$ cat src/rtl/dff_bank_arbiter_if.sv
// Bus between the requesting datapath blocks and the shared register arbiter.
// The master side drives requests and write data; the slave side returns grant and register state.
interface dff_bank_arbiter_if #(
  parameter int NREQ  = 4,
  parameter int WIDTH = 8
);
  localparam int IW = (NREQ > 1) ? $clog2(NREQ) : 1;

  logic [NREQ-1:0]       req;
  logic [NREQ*WIDTH-1:0] d_in;
  logic [NREQ-1:0]       gnt;
  logic [WIDTH-1:0]      q;
  logic [WIDTH-1:0]      nq;
  logic                  busy;
  logic [IW-1:0]         last_id;

  modport master (output req, d_in, input gnt, q, nq, busy, last_id);
  modport slave  (input req, d_in, output gnt, q, nq, busy, last_id);
endinterface

$ cat src/rtl/dff_bank_arbiter.sv
// Round-robin write arbiter in front of one shared WIDTH-bit register.
// Each accepted write is followed by a HOLD_CYC lock-out window.
module dff_bank_arbiter #(
  parameter int NREQ     = 4,
  parameter int WIDTH    = 8,
  parameter int HOLD_CYC = 2
) (
  input  logic              clk,
  input  logic              nrst,
  dff_bank_arbiter_if.slave bus
);
  localparam int IW = (NREQ > 1) ? $clog2(NREQ) : 1;
  localparam int CW = (HOLD_CYC > 0) ? $clog2(HOLD_CYC + 1) : 1;

  typedef enum logic [1:0] {IDLE, GRANT, HOLD} state_t;

  state_t           state_q, state_d;
  logic [IW-1:0]    ptr_q, ptr_d;
  logic [IW-1:0]    id_q, id_d;
  logic [IW-1:0]    last_id_q, last_id_d;
  logic [CW-1:0]    cnt_q, cnt_d;
  logic [NREQ-1:0]  gnt_q, gnt_d;
  logic [WIDTH-1:0] q_q, q_d;

  logic [WIDTH-1:0]  din [NREQ];
  logic [2*NREQ-1:0] dbl;
  logic [NREQ-1:0]   rot;
  logic [IW:0]       sum;
  logic              found;
  logic [IW-1:0]     pick;

  for (genvar g = 0; g < NREQ; g++) begin : g_din
    assign din[g] = bus.d_in[g*WIDTH +: WIDTH];
  end

  // Rotate requests so bit 0 is the pointer's requester, then take the first set bit.
  assign dbl = {bus.req, bus.req} >> ptr_q;
  assign rot = dbl[NREQ-1:0];

  always_comb begin
    found = 1'b0;
    pick  = ptr_q;
    sum   = '0;
    for (int i = 0; i < NREQ; i++) begin
      if (!found && rot[i]) begin
        found = 1'b1;
        sum   = {1'b0, ptr_q} + (IW+1)'(i);
        if (sum >= (IW+1)'(NREQ)) sum = sum - (IW+1)'(NREQ);
        pick  = sum[IW-1:0];
      end
    end
  end

  always_comb begin
    state_d   = state_q;
    ptr_d     = ptr_q;
    id_d      = id_q;
    last_id_d = last_id_q;
    cnt_d     = cnt_q;
    gnt_d     = '0;
    q_d       = q_q;
    unique case (state_q)
      IDLE: begin
        if (found) begin
          gnt_d[pick] = 1'b1;
          id_d        = pick;
          state_d     = GRANT;
        end
      end
      GRANT: begin
        // Commit unconditionally: a requester dropping req mid-grant still writes.
        q_d       = din[id_q];
        last_id_d = id_q;
        ptr_d     = (id_q == IW'(NREQ - 1)) ? '0 : id_q + 1'b1;
        if (HOLD_CYC == 0) begin
          state_d = IDLE;
        end else begin
          state_d = HOLD;
          cnt_d   = CW'(HOLD_CYC);
        end
      end
      HOLD: begin
        cnt_d = cnt_q - 1'b1;
        if (cnt_q <= CW'(1)) state_d = IDLE;
      end
      default: state_d = IDLE;
    endcase
  end

  always_ff @(posedge clk) begin
    if (!nrst) begin
      state_q   <= IDLE;
      ptr_q     <= '0;
      id_q      <= '0;
      last_id_q <= '0;
      cnt_q     <= '0;
      gnt_q     <= '0;
      q_q       <= '0;
    end else begin
      state_q   <= state_d;
      ptr_q     <= ptr_d;
      id_q      <= id_d;
      last_id_q <= last_id_d;
      cnt_q     <= cnt_d;
      gnt_q     <= gnt_d;
      q_q       <= q_d;
    end
  end

  assign bus.gnt     = gnt_q;
  assign bus.q       = q_q;
  assign bus.nq      = ~q_q;
  assign bus.busy    = (state_q != IDLE);
  assign bus.last_id = last_id_q;
endmodule

$ cat src/flat_wrapper.sv
// flat-port wrapper written by rule: the top's interface ports become plain ports
module dff_bank_arbiter_flat 
#(
  parameter int NREQ     = 4,
  parameter int WIDTH    = 8,
  parameter int HOLD_CYC = 2
)
  (clk, nrst, bus_req, bus_d_in, bus_gnt, bus_q, bus_nq, bus_busy, bus_last_id);
  dff_bank_arbiter_if #(.NREQ(NREQ), .WIDTH(WIDTH)) bus_i ();
  input  logic clk;
  input  logic nrst;
  input wire logic [$bits(bus_i.req)-1:0] bus_req;
  input wire logic [$bits(bus_i.d_in)-1:0] bus_d_in;
  output wire logic [$bits(bus_i.gnt)-1:0] bus_gnt;
  output wire logic [$bits(bus_i.q)-1:0] bus_q;
  output wire logic [$bits(bus_i.nq)-1:0] bus_nq;
  output wire logic [$bits(bus_i.busy)-1:0] bus_busy;
  output wire logic [$bits(bus_i.last_id)-1:0] bus_last_id;
  assign bus_i.req = bus_req;
  assign bus_i.d_in = bus_d_in;
  assign bus_gnt = bus_i.gnt;
  assign bus_q = bus_i.q;
  assign bus_nq = bus_i.nq;
  assign bus_busy = bus_i.busy;
  assign bus_last_id = bus_i.last_id;
  dff_bank_arbiter #(.NREQ(NREQ), .WIDTH(WIDTH), .HOLD_CYC(HOLD_CYC)) u_core (.clk(clk), .nrst(nrst), .bus(bus_i));
endmodule
$ cat config.mk
export PLATFORM = asap7
export DESIGN_NAME = dff_bank_arbiter_flat
export DESIGN_NICKNAME = d
export VERILOG_FILES = /design/src/rtl/dff_bank_arbiter_if.sv /design/src/rtl/dff_bank_arbiter.sv /design/src/flat_wrapper.sv
export SDC_FILE = /design/constraint.sdc
export NUM_CORES = 1
export LEC_CHECK = 0
export BUFFER_PORTS_ARGS = -buffer_cell BUFx4_ASAP7_75t_R
export CORE_ASPECT_RATIO = 0.75
export CORE_UTILIZATION = 40
export CORNER = TC
export CTS_CLUSTER_SIZE = 14
export DETAILED_ROUTE_END_ITERATION = 8
export PLACE_DENSITY = 0.65
export SLEW_MARGIN = 0
export SYNTH_ARGS = -nofsm -noshare
export SYNTH_HDL_FRONTEND = slang
export SYNTH_SLANG_ARGS = --single-unit
$ cat constraint.sdc
# times in ps, capacitances in fF
create_clock -name clk -period 530 [get_ports clk]
set_input_delay 53 -clock clk [delete_from_list [all_inputs] [get_ports clk]]
set_output_delay 53 -clock clk [all_outputs]
set_load 2 [all_outputs]
# [Word-level counts from Yosys, hierarchy flattened]
# Cells that the tools add are included.
[classes] order_cmp=8 n_shift=1 reduce_logical=13 div=0 bitwise=2 multipliers=0 eq_ne=5 add_sub_neg=9 n_mux=22
[ops] cell="two-way mux 2 bit" count=11
[ops] cell="binary-select mux 8 bit (select 2 bit)" count=1
[ops] cell="two-way mux 8 bit" count=2
[ops] cell="greater-or-equal comparator 3 bit, second input constant" count=4
[ops] cell="subtractor 2 x 1 -> 2 bit, second input constant" count=5
[ops] cell="NOT 8 bit" count=1
[ops] cell="right shift 8 x 2 -> 4 bit" count=1
[ops] cell="adder 2 x 2 -> 3 bit, second input constant" count=2
[ops] cell="case mux 2 bit (3 select lines)" count=1
[ops] cell="two-way mux 1 bit" count=5
[ops] cell="== test 2 bit, second input constant" count=2
[ops] cell="logical AND 1 bit" count=4
[ops] cell="inequality test 2 x 1 -> 1 bit, second input constant" count=2
[ops] cell="case mux 2 bit (2 select lines)" count=1
[ops] cell="AND reduction 2 bit" count=2
[ops] cell="nonzero test 2 bit" count=2
[ops] cell="adder 2 x 1 -> 3 bit, second input constant" count=1
[ops] cell="greater-or-equal comparator 2 x 3 -> 1 bit, second input constant" count=1
[ops] cell="zero test 1 bit" count=3
[ops] cell="< comparator 2 x 3 -> 1 bit, second input constant" count=1
[ops] cell="NOT 2 -> 3 bit" count=1
[ops] cell="AND reduction 3 bit" count=1
[ops] cell="adder 2 x 1 -> 2 bit, second input constant" count=1
[ops] cell="demux 1 bit (select 2 bit)" count=1
[ops] cell="4 further kinds" count=4
[totals] mem_bits_rw=0 mem_bits_ro=0 ff_bits=22 out_inout_bits=23 wordCells=67 latchBits=0 memories=0

# [Depth between registers and ports, before layout]
# Gate-level depths: netlist (run 1).
[depth] depth_word=15 ltp_mapped=6 mapped_depth_nobuf=4

# [Worst setup path after synthesis (run 1)]
# No wires, ideal clock.
[synth_timing] path_type="reg2reg" from="register u_core.id_q[0]" to="register u_core.q_q[4] (netlist: u_core.bus.q[4])" stages_incl_launch_ff=7 setup_slack_ps=324.7 arrival_ps=187.1 setup_ps=18.2 t_required_ps=511.8 cell_sequence="DFFHQNx1 > BUFx12f > BUFx12f > NAND2x1 > OA211x2 > OA211x2 > AOI211x1"
[synth_between] elab_chain_cells=4
[synth_lines] element="from (decl)" line="dff_bank_arbiter.sv:19" source="logic [IW-1:0] id_q, id_d;"
[synth_lines] element="from (signal assigned)" line="dff_bank_arbiter.sv:102" source="id_q <= id_d;"
[synth_lines] element="NOT 2 -> 3 bit (not written as such)" line="dff_bank_arbiter.sv:72" source="q_d = din[id_q];"
[synth_lines] element="binary-select mux 8 bit (select 2 bit)" line="dff_bank_arbiter.sv:72"
[synth_lines] element="two-way mux 8 bit (not written as such) (2 in series)" line="dff_bank_arbiter.sv:72"
[synth_lines] element="to (signal assigned)" line="dff_bank_arbiter.sv:106" source="q_q <= q_d;"
[synth_lines] element="to (decl)" line="dff_bank_arbiter.sv:23" source="logic [WIDTH-1:0] q_q, q_d;"
# Every way passes these cells. The select of a mux whose other input is x is not followed.
# A chain may end at the register's enable or synchronous reset.

# [Worst setup path in the final report (run 1)]
[layout_timing] from="register u_core.id_q[0]" to="register u_core.q_q[1] (netlist: u_core.bus.q[1])"
# The elaborated chain is that of the path after synthesis.

==> results by group, run 1 <==
Synthesis
  – Yosys warnings: 1
  – Seq/Total Area, Yosys: between 30% and 40%
  – Unique masters post-synth: 27
  – Largest family of logic cells by synthesized area: compound AO/OA/AOI/OAI gates
  – Synth Area per Inst: 0.1207 um^2
  – Syn_nets: around 210
  – Simple-gate share of the synthesized area: 14.72%
  – Cell Area, Synth: ~20 um^2
  – Post-Syn Instances: approximately 170
  – Adder-cell share of the synthesized area: 0%
  – Compound-gate portion of the synthesized area: between 30% and 40%
  – Yosys reg bits: 22
  – XOR/XNOR share of the synthesized area: 1.573%

Worst setup path
  – Worst-path maximum fanout: 35
  – Startpoint types: flop
  – WP data required: around 560 ps
  – Setup CP Type: flop to flop
  – Most frequent CP cell: OA211x2
  – Reg-to-reg endpoint: u_core.bus.q[1]
  – Reg2reg start: u_core.id_q[0]
  – Reg2reg setup slack: approximately 220 ps
  – Worst Reg2Reg Path Length in Cells: 4
  – Delay-heaviest family, CP: flip-flops
  – WP buf/inv: 0
  – Crit path largest cell delay: 171 ps
  – CP arrival: ~340 ps
  – CP max stage cell: DFFHQNx1
  – Cell Chain, Critical Path: NAND2x1 -> OA211x2 -> OA211x2 -> AOI211x1
  – Critical Path Sink Type: flop

Placed design
  – GP Congestion: around 0.51
  – Placed cell count: around 260
  – PortBufs: 60
  – Post-Place Worst Slack: 235.5 ps
  – Placed Area: about 27 um^2
  – HPWL after DPL: roughly 360 um

Global route
  – Largest net degree at the start of global routing: 36
  – First-pass GRT wire length: ~740 um
  – GRT Total Usage: between 6 and 7%
  – Grt total ovfl: 0
  – Vias in the first global route: about 1700

Die
  – Die area: ~84 um^2
  – Die height: a little over 8 um
  – IO Count: 61
  – Die width: approximately 10 um
  – Initial core utilization: between 40% and 50%
  – Num rows: 22
  – Core ar.: just under 50 um^2

Detailed routing
  – DRC: 0
  – Routed len/inst: 1.708 um
  – Overall via count from detail_route: about 1700
  – Top routing layer in use: M5
  – Vias per cell: ~6.4
  – Final wirelength: between 400 and 500 um
  – Routed Antenna Nets: 0
  – Pre-Repair DR Iteration Count: 4
  – M4 WL: around 55 um
  – M3 WL: 195 um
  – M2 wire length: between 150 and 200 um
  – DRT iter0 DRCs: 43

Final layout
  – Final Cell Area: between 20 and 30 um^2
  – Most common cell after layout, fill and taps aside: BUFx4
  – Final Util: between 50% and 60%
  – Multi-input gate area: 10.94 um^2
  – Most frequent cells in the layout: BUFx4 (60), INVx1 (40), OA211x2 (31)
  – Share of layout cells above drive strength 1: 47.09%
  – Fin nets: ~260
  – Diodes inserted: 0
  – Synthesis-to-layout area growth: 31.67%
  – Reg area: around 6.4 um^2
  – Finished Layout Cells: roughly 270
  – Number of fill cells: 269

Min path
  – Min-delay src: nrst
  – Hold depth: 2
  – Hold EP: u_core.cnt_q[1]
  – Worst hold path class: input pin to flop

STA
  – Final Critical Period: between 300 and 400 ps
  – Fmax achieved: between 3 and 4 GHz
  – Slew margin rel.: ~15%
  – Min Hold Slack: roughly 28 ps
  – Final Cycle Share: between 50% and 60%
  – RSZ-0062 raised after global routing: no
  – Setup tns final: 0 ps
  – Fin. max-slew vios: 0
  – Final Hold Fails: 0
  – Fin Clk Skew: between 4 and 5 ps
  – Final setup fails: 0
  – Post-route setup slack: approximately 220 ps
  – Worst-margin pin slew: approximately 270 ps

CTS
  – # clock sinks: 22
  – Clock-pin slew on the worst setup and hold paths: approximately 40 ps
  – CTS tree: built
  – Worst skew pair latency: around 49 ps
  – Maximum level of the CTS H-tree: 1
  – Post-CTS Setup Inserts: 0
  – Hold-fix buffers, CTS: 0
  – Post-CTS resize count: 0
  – Worst-case clock buffer depth: 2
  – CTS Root Cell: BUFx2
  – CTS Buf Count: 3

Run
  – Total of max-cap violations: 0

Power
  – Power Density: 5454 nW/um^2
  – PnR Total Power: roughly 0.15 mW
  – P_leak: roughly 23 nW
  – Peak supply drop: 2180 uV

Status
  – Status: complete, no violations
[how the worst max path moves through the flow]
stage / startpoint / endpoint / slack [ps] / depth (start not counted)
after floorplan: u_core.id_q[0] / u_core.bus.q[4] / 325 / 6
after CTS: u_core.id_q[0] / u_core.bus.q[1] / 226 / 4
final: u_core.id_q[0] / u_core.bus.q[1] / 225 / 4
after global routing: u_core.id_q[0] / u_core.bus.q[1] / 214 / 4
after global placement: u_core.id_q[0] / u_core.bus.q[3] / 242 / 4
after detailed placement: u_core.id_q[0] / u_core.bus.q[1] / 236 / 4
[synthesized netlist by cell type (all sizes together)]
cell / count / share of area (%)
AND3: 6 / 2.6
AO21: 9 / 3.9
AO22: 2 / 1.3
AO222: 1 / 0.86
AOI21: 2 / 1.1
AOI211: 8 / 6.9
AOI22: 3 / 2.1
BUF: 10 / 6.1
DFFHQN: 22 / 31
INV: 41 / 8.9
NAND2: 20 / 8.9
NOR2: 5 / 2.4
OA21: 1 / 0.50
OA211: 31 / 18
OA22: 1 / 0.71
OA222: 1 / 0.86
OAI21: 1 / 0.57
OAI22: 1 / 0.71
OR3: 2 / 0.86
XOR2: 2 / 1.6
[registers in the layout, summed over array words and instances (netlist names)]
| signal | count |
|---|---|
| u_core.state_q | 2 |
| u_core.bus.q | 8 |
| u_core.id_q | 2 |
| u_core.cnt_q | 2 |
| u_core.ptr_q | 2 |
| u_core.bus.last_id | 2 |
| u_core.bus.gnt | 4 |
[per-layer routing]
metal | track usage (%) | vias to the layer above
M4 | 3.231 | 43
M3 | 11.55 | 127
M1 | - | 684
M2 | 15.71 | 855
M5 | 4.092 | 0
M7 | 0 | -
M6 | 0 | 0
[cell type report]
type | count | share of cell area (%)
Timing Repair Buffer | 60 | 22.80
Multi-Input combinational cell | 96 | 40.72
Clock inverter | 1 | 0.2714
Inverter | 41 | 6.732
Sequential cell | 22 | 23.89
Clock buffer | 3 | 0.8143
Tap cell | 44 | 4.777
[power by group]
part	switching (mW)	internal [mW]	total [mW]
logic	0.0230	0.0341	0.0571
registers	0.00940	0.0573	0.0667
clock network	0.0160	0.00669	0.0227
total	0.0483	0.0981	0.146
[worst reg2reg max path: stages (launching register included)]
cell and delay, ps:
DFFHQNx1 171, NAND2x1 26, OA211x2 44, OA211x2 35
AOI211x1 16
[kinds of logic (layout without fill, tap and decap cells)]
group	count (synthesis)	count (layout)
compound gates	61	61
simple gates	33	33
xor+xnor	2	2
flops	22	22
buf+inv	51	105
(Power assumes the default switching activity.)
==> inputs of run 2 (changes only) <==
Clock period 530 ps to 285 ps, I/O delays scaled along.
==> results by group, run 2 (synthesis results as in run 1) <==
Final layout
  – Most common cell after layout, fill and taps aside: BUFx4
  – Diodes inserted: 0
  – Share of layout cells above drive strength 1: between 40% and 50%
  – Max reg flops: 8
  – Synthesis-to-layout area growth: 33.38%
  – Fin nets: between 200 and 300
  – Most frequent cells in the layout: BUFx4 (60), INVx1 (40), OA211x2 (31)

Die
  – Num rows: 22
  – Initial core utilization: 41.83%
  – Die width: 10.25 um
  – Core ar.: 48.76 um^2
  – IO Count: 61
  – Die height: about 8.2 um
  – Die area: about 84 um^2

CTS
  – # clock sinks: 22
  – CTS tree: built
  – Maximum level of the CTS H-tree: 1
  – CTS Root Cell: BUFx2
  – Post-CTS Setup Inserts: 0
  – Clock-pin slew on the worst setup and hold paths: approximately 41 ps
  – Post-CTS resize count: 0
  – CTS Buf Count: 3
  – Worst skew pair latency: around 50 ps
  – Worst-case clock buffer depth: 2
  – Hold-fix buffers, CTS: 0

Detailed routing
  – M2 wire length: between 150 and 200 um
  – DRT iter0 DRCs: 80
  – M4 WL: 47 um
  – DRC: 0
  – Pre-Repair DR Iteration Count: 4
  – Final wirelength: 480 um
  – Overall via count from detail_route: approximately 1700
  – Vias per cell: 6.336
  – M3 WL: about 220 um
  – Routed len/inst: between 1.5 and 2 um
  – Routed Antenna Nets: 0

Global route
  – GRT Total Usage: under 10%
  – Largest net degree at the start of global routing: 36
  – Vias in the first global route: 1692
  – First-pass GRT wire length: roughly 760 um
  – Grt total ovfl: 0

STA
  – Final setup fails: 0
  – Worst-margin pin slew: roughly 120 ps
  – Final Hold Fails: 0
  – Fin. max-slew vios: 0
  – Final Cycle Share: between 80% and 90%
  – Slew margin rel.: 64.02%
  – Post-route setup slack: 49.58 ps
  – Fmax achieved: between 4 and 5 GHz
  – RSZ-0062 raised after global routing: no
  – Fin Clk Skew: roughly 5.7 ps
  – Setup tns final: 0 ps
  – Final Critical Period: ~240 ps

Placed design
  – Post-Place Worst Slack: between 60 and 70 ps
  – GP Congestion: 0.5378
  – HPWL after DPL: roughly 400 um
  – PortBufs: 60

Worst setup path
  – Crit path largest cell delay: roughly 57 ps
  – Worst-path maximum fanout: 35
  – WP data required: approximately 320 ps
  – CP max stage cell: DFFHQNx1
  – Cell Chain, Critical Path: BUFx3 -> NAND2x1 -> OA211x2 -> OA211x2 -> AOI211x1
  – Most frequent CP cell: OA211x2
  – Critical Path Sink Type: flop
  – Setup CP Type: flop to flop
  – CP arrival: 270 ps
  – Startpoint types: flop

Power
  – P_leak: between 20 and 25 nW
  – Power Density: approximately 10000 nW/um^2
  – Peak supply drop: between 3000 and 4000 uV

Min path
  – Worst hold path class: input pin to flop

Status
  – Status: complete, no violations

Run
  – Total of max-cap violations: 0
## run 2: metrics by stage
step / utilization [%] / hold slack, ps / instance area (um^2) / std cells / total power [mW]
6_report: 55.80 / 2.941 / 27.21 / 271 / 0.2743
4_1_cts: 55.80 / 2.668 / 27.21 / 271 / 0.2754
3_3_place_gp: 55.20 / 62.26 / 26.91 / 267 / 0.2361
3_5_place_dp: 55.20 / 62.27 / 26.91 / 267 / 0.2374
5_1_grt: 55.80 / 0.7917 / 27.21 / 271 / 0.2833
2_1_floorplan: - / 30.35 / 20.40 / 169 / 0.2010
## run 2: worst paths after layout
path / startpoint / end / slack (ps) / depth (start not counted)
worst max-delay path: u_core.id_q[0] / u_core.bus.q[6] / 50 / 5
worst min-delay path: nrst / u_core.cnt_q[1] / 3 / 2
worst min register to register: u_core.bus.q[2] / u_core.bus.q[2] / 61 / 1
worst max register to register: u_core.id_q[0] / u_core.bus.q[6] / 50 / 5
## run 2: where the power goes
group	internal [mW]	total, mW	switching [mW]
Sequential	0.107	0.117	0.0100
Combinational	0.0649	0.116	0.0515
Clock	0.0124	0.0414	0.0289
## run 2: layout make-up
| type | count | area [um^2] |
|---|---|---|
| Clock buffer | 3 | 0.2187 |
| Clock inverter | 1 | 0.07290 |
| Fill cell | 280 | 21.55 |
| Inverter | 41 | 1.808 |
| Multi-Input combinational cell | 96 | 10.94 |
| Sequential cell | 22 | 6.415 |
| Tap cell | 44 | 1.283 |
| Timing Repair Buffer | 64 | 6.474 |
## run 2: routing by layer
| layer | global-route usage, % | vias to the layer above | part of all wire, % |
|---|---|---|---|
| M7 | 0 | - | 0 |
| M2 | 15.79 | 870 | 38 |
| M3 | 12.57 | 107 | 45 |
| M4 | 3.330 | 48 | 9.8 |
| M6 | 0 | 0 | 0 |
| M5 | 3.581 | 0 | 7.3 |
| M1 | - | 692 | - |
## run 2: worst max-delay path, delay by kind of cell (launching register included)
| family | cells | cell delay (ps) |
|---|---|---|
| buffers and inverters | 1 | 51 |
| AND/OR/NAND/NOR | 1 | 16 |
| flip-flops | 1 | 57 |
| AO/OA/AOI/OAI | 3 | 87 |
